## src/rtl/lcd_text_writer.sv

```systemverilog
// Screen-image feeder for the character LCD controller: holds a 2x16 character
// buffer and streams it as 34 paced transfers (address, 16 chars, address, 16 chars).
module lcd_text_writer #(
  parameter int GAP   = 104,
  parameter int GBITS = 8
) (
  input  logic       clk,
  input  logic       rst_n,
  input  logic       wr_en,
  input  logic [4:0] wr_addr,
  input  logic [7:0] wr_data,
  input  logic       start,
  input  logic       busy,
  output logic       lcd_enable,
  output logic [9:0] lcd_bus,
  output logic       active,
  output logic       done
);

  typedef enum logic [1:0] {
    S_IDLE,
    S_ISSUE,
    S_GAP
  } state_t;

  localparam logic [GBITS-1:0] GAP_LOAD  = GBITS'(GAP - 1);
  localparam logic [5:0]       LAST_XFER = 6'd33;
  localparam logic [5:0]       LINE2_CMD = 6'd17;

  state_t           state, state_next;
  logic [5:0]       t, t_next;
  logic [GBITS-1:0] cnt, cnt_next;
  logic             enable_next, active_next, done_next;
  logic [9:0]       bus_next;

  logic [7:0] buffer [32];
  logic [4:0] data_idx;
  logic [9:0] xfer_word;

  // Host writes land at any time; reset blanks the screen to spaces.
  always_ff @(posedge clk or negedge rst_n) begin
    if (!rst_n) begin
      for (int i = 0; i < 32; i++) buffer[i] <= 8'h20;
    end else if (wr_en) begin
      buffer[wr_addr] <= wr_data;
    end
  end

  // Transfers 1..16 carry buf[0..15]; 18..33 carry buf[16..31].
  always_comb begin
    data_idx = (t <= 6'd16) ? 5'(t - 6'd1) : 5'(t - 6'd2);
    if (t == 6'd0)
      xfer_word = 10'h080;
    else if (t == LINE2_CMD)
      xfer_word = 10'h0C0;
    else
      xfer_word = {2'b10, buffer[data_idx]};
  end

  always_ff @(posedge clk or negedge rst_n) begin
    if (!rst_n) begin
      state      <= S_IDLE;
      t          <= '0;
      cnt        <= '0;
      lcd_enable <= 1'b0;
      lcd_bus    <= '0;
      active     <= 1'b0;
      done       <= 1'b0;
    end else begin
      state      <= state_next;
      t          <= t_next;
      cnt        <= cnt_next;
      lcd_enable <= enable_next;
      lcd_bus    <= bus_next;
      active     <= active_next;
      done       <= done_next;
    end
  end

  always_comb begin
    state_next  = state;
    t_next      = t;
    cnt_next    = cnt;
    enable_next = 1'b0;
    bus_next    = '0;
    active_next = active;
    done_next   = 1'b0;
    case (state)
      S_IDLE: begin
        if (start) begin
          state_next  = S_ISSUE;
          t_next      = '0;
          active_next = 1'b1;
        end
      end
      S_ISSUE: begin
        if (!busy) begin
          enable_next = 1'b1;
          bus_next    = xfer_word;
          cnt_next    = GAP_LOAD;
          state_next  = S_GAP;
        end
      end
      S_GAP: begin
        // The gap always runs to completion regardless of busy.
        if (cnt == '0) begin
          if (t == LAST_XFER) begin
            state_next  = S_IDLE;
            done_next   = 1'b1;
            active_next = 1'b0;
          end else begin
            t_next     = t + 6'd1;
            state_next = S_ISSUE;
          end
        end else begin
          cnt_next = cnt - 1'b1;
        end
      end
      default: state_next = S_IDLE;
    endcase
  end

endmodule

```

## config.mk

```make
export PLATFORM = asap7
export DESIGN_NAME = lcd_text_writer
export DESIGN_NICKNAME = d
export VERILOG_FILES = /design/src/rtl/lcd_text_writer.sv
export SDC_FILE = /design/constraint.sdc
export NUM_CORES = 1
export LEC_CHECK = 0
export ABC_AREA = 0
export BUFFER_PORTS_ARGS = -buffer_cell BUFx4_ASAP7_75t_R
export CORE_UTILIZATION = 30
export CORNER = TC
export CTS_CLUSTER_DIAMETER = 10
export DETAILED_ROUTE_END_ITERATION = 16
export GPL_TIMING_DRIVEN = 0
export SETUP_SLACK_MARGIN = 10.0
export SYNTH_ARGS = -nofsm -noshare
export SYNTH_HDL_FRONTEND = slang
export SYNTH_SLANG_ARGS = --single-unit
```

## constraint.sdc

```tcl
# times in ps, capacitances in fF
create_clock -name clk -period 380 [get_ports clk]
set_input_delay 76 -clock clk [delete_from_list [all_inputs] [get_ports clk]]
set_output_delay 76 -clock clk [all_outputs]
set_load 3 [all_outputs]
```

== Word level (Yosys, flattened, before mapping) ==
Cells that the tools add are included.

* Output and inout port bits: 13
* Bits in registers: 285
* Word-level logic and storage cells: 101

* Reduce and logical (&&, ||, !) cells: 10
* Bitwise operators: 2
* Equality and inequality tests: 10
* Add/sub/neg operators: 4
* Multiplexer cells: 32
* Order comparisons: 4

{| class="wikitable"
|+ Operators with widths
! cell !! number
|-
| 256-bit bitwise mux || 1
|-
| 8-bit binary-select mux with 5-bit select || 1
|-
| 8-bit demux with 5-bit select || 1
|-
| 10-bit 2-to-1 mux || 4
|-
| 8-bit 2-to-1 mux || 5
|-
| 6-bit 2-to-1 mux || 3
|-
| 8-bit one-hot mux with 2 select lines || 1
|-
| 6-bit greater-or-equal comparator (second input constant) || 2
|-
| 2-bit inequality test (second input constant) || 6
|-
| 5-bit NOT with 6-bit output || 2
|-
| 6-bit one-hot mux with 2 select lines || 1
|-
| 1-bit 2-to-1 mux || 9
|-
| 8-bit logical NOT || 1
|-
| 4-bit AND reduction || 2
|-
| 8-bit by 1-bit subtractor with 8-bit output (second input constant) || 1
|-
| 6-bit by 1-bit adder with 6-bit output (second input constant) || 1
|-
| 6-bit by 5-bit equality test with 1-bit output (second input constant) || 1
|-
| 6-bit equality test (second input constant) || 1
|-
| 6-bit by 5-bit <= comparator with 1-bit output (second input constant) || 1
|-
| 6-bit logical NOT || 1
|-
| 6-bit by 1-bit < comparator with 1-bit output (second input constant) || 1
|-
| 2-bit 2-to-1 mux || 3
|-
| 2-bit one-hot mux with 3 select lines || 1
|-
| 3-bit AND reduction || 2
|-
| other kinds (9) || 10
|}

== Longest topological paths before layout ==
Gate-level depths: netlist of run 1.

* Depth in word-level cells: 10
* Gate-level depth with buffers: 12
* Depth with buffers taken out: 8

== Worst setup path before layout of run 1 ==
Ideal clock, no wire load.

* Path kind: flip-flop to flip-flop
* From: reg t[5]
* To: reg lcd_bus[7]
* Setup slack: -16.3 ps
* Arrival: 369.3 ps
* Buffers on the path: 3
* Required time: 353.0 ps
* Cell stages (with the launch flop): 11
* Setup time: 27.0 ps
* Cell sequence: DFFASRHQNx1 -> INVx1 -> NAND2x1 -> BUFx2 -> NAND3x1 -> BUFx3 -> BUFx2 -> AO21x1 -> OA211x2 -> OR5x1 -> NAND3x1

* Longest elaborated chain between the ends: 10

{| class="wikitable"
|+ Ends and longest elaborated chain
! item !! line !! text
|-
| start: declaration || 31 || <nowiki>logic [5:0] t, t_next;</nowiki>
|-
| start signal: assignment || 71 || <nowiki>t <= t_next;</nowiki>
|-
| 6-bit by 5-bit <= comparator with 1-bit output || 51 || <nowiki>data_idx = (t <= 6'd16) ? 5'(t - 6'd1) : 5'(t - 6'd2);</nowiki>
|-
| 5-bit 2-to-1 mux || 51 ||
|-
| 5-bit NOT with 6-bit output (not written as such) || 57 || <nowiki>xfer_word = {2'b10, buffer[data_idx]};</nowiki>
|-
| 8-bit binary-select mux with 5-bit select || 57 ||
|-
| 8-bit 2-to-1 mux (not written as such) (2 in series) || 57 ||
|-
| 10-bit 2-to-1 mux || 54 || <nowiki>else if (t == LINE2_CMD)</nowiki>
|-
| 10-bit 2-to-1 mux (*) || 52 || <nowiki>if (t == 6'd0)</nowiki>
|-
| 10-bit 2-to-1 mux (*) || 97 || <nowiki>if (!busy) begin</nowiki>
|-
| 10-bit 2-to-1 mux (*) || 88 || <nowiki>case (state)</nowiki>
|-
| named net bus_next[7] || 34 || <nowiki>logic [9:0] bus_next;</nowiki>
|-
| end signal: assignment || 74 || <nowiki>lcd_bus <= bus_next;</nowiki>
|-
| end: declaration || 15 || <nowiki>output logic [9:0] lcd_bus,</nowiki>
|}

The timed path passes the listed nets; every way through them passes the cells marked *. The select of a mux whose other input is x is not followed.
A chain may end at the register's enable or synchronous reset.

== Worst setup path after layout of run 1 ==
* From: reg t[1]
* To: reg lcd_bus[3]

* Longest elaborated chain between the ends: 10

{| class="wikitable"
|+ Ends and longest elaborated chain
! item !! line
|-
| 5-bit by 2-bit subtractor with 5-bit output, or another cell as far along || 51
|-
| 5-bit 2-to-1 mux || 51
|-
| 5-bit NOT with 6-bit output (not written as such) || 57
|-
| 8-bit binary-select mux with 5-bit select || 57
|-
| 8-bit 2-to-1 mux (not written as such) (2 in series) || 57
|-
| 10-bit 2-to-1 mux || 54
|-
| 10-bit 2-to-1 mux (*) || 52
|-
| 10-bit 2-to-1 mux (*) || 97
|-
| 10-bit 2-to-1 mux (*) || 88
|-
| named net bus_next[3] || 34
|}

Marks and branches as above.

==> impl_results.md, run 1 <==
- Global-route wire length before repair: ~9.2 mm
- CP startpoint kind: register
- H-tree Lvls: 1
- Layout Nets: 1,868
- Setup WS post-layout: -36.4 ps
- Final period util: 110%
- Tot Pwr: 0.00245 W
- I/O Pins: 31
- Core area: between 700 and 800 um^2
- Clock Tree Buf Depth: 3
- DR iter-0 viols: 517
- WP buf/inv: 3
- Simple-gate area share of the yosys netlist: 21.7%
- DRT antenna net count: 0
- Core Rows: 99
- HP Class: in2reg
- Levels on crit path: 11
- Failing checks: setup timing
- Unrepaired setup endpoints after global routing: yes
- Top_reg_cell synth: DFFASRHQNx1
- Worst Path Arrival: around 480 ps
- HPWL after DPL: approximately 4.4 mm
- FMAX: between 2000 and 2500 MHz
- Synth area leaders: DFFASRHQNx1 (49%), AO21x1 (7.6%), OA21x2 (7.5%)
- Final hold vios: 0
- Vias in the first global route: ~14,000
- Minimum hold slack: around 15 ps
- Final setup vio count: 8
- Post-synthesis adder-cell area fraction: 0%
- Most frequent cells in the layout: DFFASRHQNx1 (284), TIEHIx1 (284), AO21x1 (191)
- Drt total wl: ~6.4 mm
- Die Wd: 29.1 um
- Crit. Startpoint: t[1]
- VDD IR max: roughly 6 mV
- Main combinational cell family by area after synthesis: compound AO/OA/AOI/OAI gates
- Height of the die: between 20 and 30 um
- Layout cell share with drive strength beyond 1: about 32%
- Reg clk slew, reported paths: between 15 and 20 ps
- XOR/XNOR Fraction of Synth Area: 0.292%
- DIE AREA: 845 um^2
- N_diodes: 0
- GRT Resource Usage Total: under 10%
- Clock skew: about 9.3 ps
- Synth cell types: 37
- Cell area after synthesis: around 220 um^2
- Reg2reg start: t[1]
- Area fraction of the dominant cell type after synthesis: between 40 and 50%
- Final Slew Violations: 0
- Core Util, Final: 35.8%
- Worst path required time: about 440 ps
- Worst-Skew Late Latency: slightly above 90 ps
- Mean Syn Cell Area: about 0.15 um^2
- Initial Utilization: a little under a third
- WS Path Type: reg2reg
- PortBufs: 29
- Post-synthesis sequential area ratio: 49.0%
- Crit path max fanout: 10
- CTS tree: built
- WL/cell: slightly above 3 um
- Crit path time final: between 400 and 500 ps
- MaxCap Viol Count: 0
- DRC: 0
- FF+latch count, synth: between 200 and 300
- R2R depth: 11
- Syn-to-layout area delta: 17.6%
- Worst setup endpoint: lcd_bus[3]
- Leading area contributor after synthesis: DFFASRHQNx1
- CP delay by family, top: simple AND/OR/NAND/NOR gates
- Post-synthesis compound-gate area fraction: around a quarter
- R2r endpoint: lcd_bus[3]
- Leak pwr: between 200 and 250 nW
- Slowest cell on crit path: DFFASRHQNx1
- Worst Tran Pin Value: roughly 280 ps
- Total congestion overflow: 0
- Cell Chain, Critical Path: BUFx6f -> AND3x4 -> OR3x2 -> AND3x4 -> BUFx6f -> BUFx12f -> AND2x2 -> AO221x1 -> OA211x2 -> OR4x1 -> OAI22x1
- Root buf cell: BUFx8
- CP peak stage delay: roughly 61 ps
- Pwr dens: 9460 nW/um^2
- Gate Count Post-Synth: 1,486
- Syn. warnings: 1
- R2r setup slk: -36 ps
- CTS buffer count: 20
- Gpl congestion: roughly 0.63
- Relative slew slack: 13.0%
- Vias per cell: around 8
- DR vias: around 17,000
- Largest net degree at the start of global routing: 93
- Detailed Routing Iterations Pass 1: 4
- Fraction of registers with async set/reset: 100%
- Run status: finished, violations left
- Worst Setup End Kind: register
- Clock sinks: between 200 and 300
repair_timing:
item | in CTS | in global routing
endpoints found under the hold margin | 48 | 0
setup buffers | 18 | 0
gates resized for setup | 71 | 3
endpoints found under the setup margin | 8 | 9
pin swaps | 19 | 3
hold buffers | 3 | 0
cloned | 6 | 0
worst reg2reg max path, stage by stage, from the launching register on:
cell and delay [ps]:
DFFASRHQNx1 61, BUFx6f 24, AND3x4 24, OR3x2 38
AND3x4 31, BUFx6f 25, BUFx12f 24, AND2x2 21
AO221x1 32, OA211x2 41, OR4x1 43, OAI22x1 22
layer usage:
| metal | share of wire, % | wire length (um) | global-route usage [%] |
|---|---|---|---|
| M2 | 37 | 2400 | 22.0 |
| M3 | 49 | 3160 | 18.4 |
| M4 | 11 | 735 | 2.14 |
| M5 | 2.2 | 142 | 1.33 |
| M6 | 0.078 | 5 | 0 |
| M7 | 0 | 0 | 0 |
where the power goes:
group,internal (W),leakage [nW],total (W),switching [W]
clock network,0.000405,12.3,0.000766,0.000361
logic,0.000310,140,0.000525,0.000215
registers,0.00102,53.5,0.00115,0.000132
total,0.00174,206,0.00245,0.000707
cell type report:
class,instances,area (um^2)
clock inverters,9,2.07
multi-input cells,1040,102
plain buffers,124,11.5
fillers,3336,463
tie cells,285,12.5
repair buffers,58,6.90
well taps,248,7.23
inverters,37,1.63
flip-flops and latches,284,108
clock buffers,26,7.03
cells in the mapped netlist (2+ instances only):
cell type / n
AO21x1: 191
BUFx3: 5
XOR2x2: 2
NAND2x1: 183
BUFx6f: 4
OA21x2: 162
NAND3x1: 3
OAI22x1: 9
OR2x2: 12
BUFx2: 114
OAI21x1: 7
OR4x1: 14
AO32x1: 2
AOI21x1: 5
AND2x2: 126
NOR2x1: 114
AND3x1: 35
OR3x1: 22
OA211x2: 64
OA22x2: 2
AO221x1: 52
AND4x1: 18
AOI211x1: 2
XNOR2x2: 2
INVx1: 37
OR5x1: 3
AOI22x1: 2
DFFASRHQNx1: 284
OA222x2: 2
cell families (layout without fill, tap and decap cells):
| family | after synthesis | count (layout) |
|---|---|---|
| AND/OR/NAND/NOR | 534 | 535 |
| AO/OA/AOI/OAI | 501 | 501 |
| flip-flops | 284 | 284 |
| buffers and inverters | 161 | 254 |
| XOR/XNOR | 4 | 4 |
| other | 2 | 285 |
worst min-delay path by stage:
| stage | slack [ps] | depth (start not counted) | startpoint | endpoint |
|---|---|---|---|---|
| after CTS | 11 | 2 | wr_data[5] | buffer[133] |
| after floorplan | 49 | 0 | rst_n | buffer[101] |
| after global routing | 10 | 2 | wr_data[5] | buffer[133] |
| final | 15 | 2 | wr_data[5] | buffer[133] |
| after global placement | 57 | 1 | cnt[3] | cnt[3] |
| after detailed placement | 59 | 1 | cnt[3] | cnt[3] |
flip-flops by register name (all words and copies together), names as in the netlist:
register	cells
state	2
cnt	8
active	1
t	6
lcd_bus	9
lcd_enable	1
buffer	256
done	1
through the flow:
stage	cell area [um^2]	worst slack, ps	TNS, ps	instances
6_report	259	-36.4	-242	2111
5_1_grt	259	-39.4	-265	2111
4_1_cts	258	-29.2	-196	2111
3_5_place_dp	244	-71.1	-476	2049
3_3_place_gp	242	-132	-3854	2046
2_1_floorplan	232	-2.80	-9.47	1769
Note: power is estimated with default switching activity, not from simulation.
==> inputs of run 2 (changes only) <==
--- a/config.mk
+++ b/config.mk
@@ -6,7 +6,8 @@
 export NUM_CORES = 1
 export LEC_CHECK = 0
 export ABC_AREA = 0
-export BUFFER_PORTS_ARGS = -buffer_cell BUFx4_ASAP7_75t_R
+export BUFFER_PORTS_ARGS = -buffer_cell BUFx2_ASAP7_75t_R
+export CORE_MARGIN = 1.5
 export CORE_UTILIZATION = 30
 export CORNER = TC
 export CTS_CLUSTER_DIAMETER = 10
==> impl_results.md, run 2 (same netlist as run 1, synthesis figures left out) <==
- VDD IR max: roughly 7.6 mV
- Global-route wire length before repair: 9.08 mm
- Layout cell share with drive strength beyond 1: approximately 32%
- Worst-Skew Late Latency: between 90 and 100 ps
- Cell Chain, Critical Path: BUFx6f -> AND3x4 -> OR3x2 -> AND3x1 -> BUFx6f -> BUFx12f -> BUFx12f -> AND2x2 -> AO221x1 -> OA211x2 -> OR4x1 -> OAI22x1
- Pint: roughly 0.0017 W
- WP buf/inv: 4
- Layout Nets: 1,872
- DR WL M4: ~750 um
- CP delay by family, top: simple AND/OR/NAND/NOR gates
- Initial Utilization: between 30% and 40%
- WS Path Type: reg2reg
- Largest net degree at the start of global routing: 83
- GRT Resource Usage Total: about 8.2%
- WL M2: around 2.4 mm
- Final setup vio count: 8
- CP peak stage delay: around 60 ps
- Sequential power share: between 40% and 50%
- Placed cell areas: 243 um^2
- PortBufs: 29
- Flip-flop count of the largest register after layout: between 200 and 300
- Crit path max fanout: 5
- Worst path required time: roughly 440 ps
- Run status: finished, violations left
- DRT antenna net count: 0
- DRC: 0
- DIE AREA: 904 um^2
- Clock skew: roughly 8.3 ps
- Levels on crit path: 12
- Largest regs: buffer: 256 flops, lcd_bus: 9 flops, cnt: 8 flops
- Combinational group share of total power: 22.0%
- Final hold vios: 0
- CTS tree: built
- Drt total wl: about 6.3 mm
- Failing checks: setup timing
- MaxCap Viol Count: 0
- CTS buffer count: 19
- Total congestion overflow: 0
- Leak pwr: 204 nW
- Core Rows: a little under 100
- Sw Share: roughly 29%
- DR vias: ~16,000
- Most frequent cells in the layout: DFFASRHQNx1 (284), TIEHIx1 (284), AO21x1 (191)
- Final Slew Violations: 0
- Largest register by flop count: buffer
- Pwr dens: a little over 9000 nW/um^2
- N_diodes: 0
- DR iter-0 viols: 416
- HPWL after DPL: about 4.4 mm
- Worst Path Arrival: just under 500 ps
- H-tree Lvls: 1
- CP startpoint kind: register
- Worst Tran Pin Value: ~180 ps
- R2R depth: 12
- Detailed Routing Iterations Pass 1: 4
- Core area: 723 um^2
- Unrepaired setup endpoints after global routing: yes
- Sw power: a little under 0.0007 W
- Syn-to-layout area delta: 16.6%
- Vias per cell: between 7 and 8
- Slowest cell on crit path: DFFASRHQNx1
- I/O Pins: 31
- Relative slew slack: about 44%
- HP Class: in2async
- Height of the die: between 30 and 40 um
- Gpl congestion: between 0.6 and 0.7
- Clock sinks: ~280
- Root buf cell: BUFx8
- Reg clk slew, reported paths: between 15 and 20 ps
- Worst Setup End Kind: register
- Tot Pwr: around 0.0024 W
- FMAX: between 2000 and 2500 MHz
- Clock Tree Buf Depth: 3
- WL/cell: between 2 and 3 um
- Die Wd: around 30 um
- Setup WS post-layout: -42.9 ps
- Vias in the first global route: between 10,000 and 15,000
- Routed length on M3: roughly 3.0 mm
- Clock network fraction of design power: about 30%
- Crit path time final: ~420 ps
- Final instance area: 256 um^2
- Final period util: 111%
==> run 2: final timing paths <==
kind	startpoint	slack, ps	endpoint
max in group asynchronous	rst_n	69	buffer[53]
max reg2reg	t[1]	-43	lcd_bus[1]
min	rst_n	13	buffer[153]
min in group clk	busy	15	state[0]
max	t[1]	-43	lcd_bus[1]
min reg2reg	cnt[3]	59	cnt[3]
==> run 2: final cells by class <==
type	instances	area (um^2)
plain buffers	124	11.2
clock buffers	23	6.28
clock inverters	9	1.15
fillers	3358	467
inverters	37	1.63
multi-input cells	1039	102
flip-flops and latches	284	108
well taps	248	7.23
tie cells	285	12.5
repair buffers	64	7.10
==> run 2: per-stage QoR <==
step | TNS, ps | hold WS, ps | cells | setup slack, ps | utilization (%)
final | -271 | 13.2 | 2113 | -42.9 | 35.5
after floorplan | -9.47 | 49.3 | 1769 | -2.80 | -
after global placement | -72632 | 56.8 | 2046 | -482 | 33.4
after global routing | -312 | 9.88 | 2113 | -47.5 | 35.5
after CTS | -240 | 9.66 | 2112 | -38.0 | 35.4
after detailed placement | -504 | 58.7 | 2049 | -75.1 | 33.6
==> run 2: timing repair <==
action	in CTS	in global routing
hold buffers	1	0
cloned	4	0
setup buffers	26	1
endpoints found under the setup margin	8	9
pin swaps	20	4
endpoints found under the hold margin	6	0
gates resized for setup	61	7
==> run 2: routing by layer <==
layer  share of wire [%]  global-route usage [%]  vias up
M4                    12                    2.17       92
M1                     -                       -     5589
M6                     0                       0        0
M5                   3.0                    1.67        0
M7                     0                       0        -
M3                    48                    16.4     1159
M2                    37                    20.0     9529
==> run 2: power groups by stage <==
| stage | Sequential, W | Combinational (W) | Clock [W] |
|---|---|---|---|
| 2_1_floorplan | 0.00114 | 0.000441 | 0 |
| 3_5_place_dp | 0.00117 | 0.000514 | 0 |
| 4_1_cts | 0.00115 | 0.000518 | 0.000708 |
| 3_3_place_gp | 0.00118 | 0.000503 | 0 |
| 5_1_grt | 0.00116 | 0.000546 | 0.000733 |
| 6_report | 0.00115 | 0.000521 | 0.000702 |
==> run 2: worst reg2reg max path: stages, from the launching register on <==
cell	delay, ps
DFFASRHQNx1	60
BUFx6f	23
AND3x4	25
OR3x2	35
AND3x1	22
BUFx6f	24
BUFx12f	23
BUFx12f	19
AND2x2	20
AO221x1	33
OA211x2	40
OR4x1	46
OAI22x1	24
==> inputs of run 3 (changes only) <==
--- a/config.mk
+++ b/config.mk
@@ -13,7 +13,7 @@
 export CTS_CLUSTER_DIAMETER = 10
 export DETAILED_ROUTE_END_ITERATION = 16
 export GPL_TIMING_DRIVEN = 0
-export SETUP_SLACK_MARGIN = 10.0
+export SLEW_MARGIN = 10
 export SYNTH_ARGS = -nofsm -noshare
 export SYNTH_HDL_FRONTEND = slang
 export SYNTH_SLANG_ARGS = --single-unit
==> impl_results.md, run 3 (same netlist as run 1, synthesis figures left out) <==
- Run status: finished, violations left
- Failing checks: setup timing
- DRC: 0
- Final period util: 110%
- Sw Share: between 20 and 30%
- Core area: about 720 um^2
- Final Slew Violations: 0
- Worst Setup End Kind: register
- WL/cell: 3.00 um
- Pre-CTS setup slack: -75.1 ps
- Routed length on M3: around 3.0 mm
- WL M2: around 2.4 mm
- Sw power: between 0.0006 and 0.0007 W
- Layout Nets: ~1,900
- Reg clk slew, reported paths: ~15 ps
- Final hold vios: 0
- Vias in the first global route: roughly 14,000
- R2r setup slk: -38 ps
- Layout cell share with drive strength beyond 1: between 30% and 40%
- Die Wd: 30.1 um
- R2r endpoint: lcd_bus[1]
- Largest net degree at the start of global routing: 83
- Sequential power share: 48.5%
- Unrepaired setup endpoints after global routing: yes
- Flip-flop count of the largest register after layout: ~260
- Worst Tran Pin Value: 190 ps
- Combinational group share of total power: 22.0%
- Placed cell areas: between 200 and 250 um^2
- Largest regs: buffer: 256 flops, lcd_bus: 9 flops, cnt: 8 flops
- Global-route wire length before repair: 9.08 mm
- Clock skew: between 8 and 9 ps
- Crit path max fanout: 5
- Pint: approximately 0.0017 W
- Height of the die: approximately 30 um
- Worst-Skew Late Latency: about 91 ps
- H-tree Lvls: 1
- Post-Route Setup TNS: -240 ps
- PortBufs: 29
- DR WL M4: between 700 and 800 um
- HPWL after DPL: between 4 and 5 mm
- CP startpoint kind: register
- CTS tree: built
- Vias per cell: 7.76
- FMAX: between 2000 and 2500 MHz
- Total congestion overflow: 0
- Worst setup endpoint: lcd_bus[1]
- Relative slew slack: between 40 and 50%
- I/O Pins: 31
- Drt total wl: 6.34 mm
- Core Rows: 99
- Pwr dens: a little over 9000 nW/um^2
- DRT antenna net count: 0
- Minimum hold slack: between 10 and 15 ps
- VDD IR max: between 7 and 8 mV
- Leak pwr: 203 nW
- Placed insts: slightly above 2,000
- CTS buffer count: 19
- Detailed Routing Iterations Pass 1: 4
- R2R depth: 11
- Reg2reg start: t[1]
- Clock sinks: between 200 and 300
- Most frequent cells in the layout: DFFASRHQNx1 (284), TIEHIx1 (284), AO21x1 (191)
- MaxCap Viol Count: 0
- Non-Filler Instances: roughly 2,100
- N_diodes: 0
- GRT Resource Usage Total: 8.22%
- Clock Tree Buf Depth: 3
- DR iter-0 viols: approximately 430
- Gpl congestion: roughly 0.64
- Worst Path Arrival: slightly below 500 ps
- Final setup vio count: 7
- Crit path time final: 418 ps
- Root buf cell: BUFx8
- Initial Utilization: between 30% and 40%
- DIE AREA: roughly 900 um^2
- Final instance area: approximately 260 um^2
- Largest register by flop count: buffer
- Worst path required time: between 400 and 500 ps
- Syn-to-layout area delta: 16.4%
- DR vias: between 15,000 and 20,000
- Crit. Startpoint: t[1]
- HP Class: in2async
- WS Path Type: reg2reg
- Setup WS post-layout: -38.4 ps
- Clock network fraction of design power: between 20% and 30%
## run 3: changes by cell type in the layout (fill, tap and decap cells not counted)
cell and delta:
BUFx6f -2, BUFx2 +1, BUFx3 -1, BUFx4f -1
NAND3x1 +1, NAND3x2 -1
## run 3: cell type report
class	instances	area (um^2)
repair buffers	64	7.10
clock buffers	23	6.28
inverters	37	1.63
well taps	248	7.23
multi-input cells	1039	102
fillers	3357	467
plain buffers	121	10.7
flip-flops and latches	284	108
clock inverters	9	1.15
tie cells	285	12.5
## run 3: routing by layer
metal	vias up	track usage, %
M2	9509	20.0
M5	2	1.68
M6	0	0
M7	-	0
M3	1177	16.4
M1	5582	-
M4	110	2.19
## run 3: worst min path at each step
stage | to | slack (ps) | depth (start not counted)
floorplan | buffer[101] | 49 | 0
finish | buffer[153] | 13 | 2
CTS | state[0] | 10 | 2
global placement | cnt[3] | 57 | 1
detailed placement | cnt[3] | 59 | 1
global route | state[0] | 10 | 2
## run 3: per-stage QoR
stage	power, W	utilization (%)
after floorplan	0.00159	-
after global placement	0.00168	33.4
after detailed placement	0.00168	33.6
after CTS	0.00238	35.4
after global routing	0.00244	35.4
final	0.00238	35.4
## run 3: repair_timing
action                                  4_1_cts  5_1_grt
resized for setup                            60        4
endpoints found under the setup margin        8        8
cloned                                        4        0
setup buffers                                26        1
pin swaps                                    20        5
hold endpoints to repair                      6        0
hold buffers                                  1        0
## run 3: worst max-delay path, cell delays in order (launching register included)
cell,delay (ps)
DFFASRHQNx1,68
AND3x4,37
OR3x2,35
AND3x1,22
BUFx6f,24
BUFx12f,21
BUFx12f,18
AND2x2,19
AO221x1,33
OA211x2,40
OR4x1,46
OAI22x1,22
## run 3: power by group through the flow
stage	logic [W]	registers [W]	clock network [W]
6_report	0.000522	0.00115	0.000702
4_1_cts	0.000518	0.00115	0.000708
5_1_grt	0.000546	0.00116	0.000733
3_5_place_dp	0.000514	0.00117	0
2_1_floorplan	0.000441	0.00114	0
3_3_place_gp	0.000503	0.00118	0
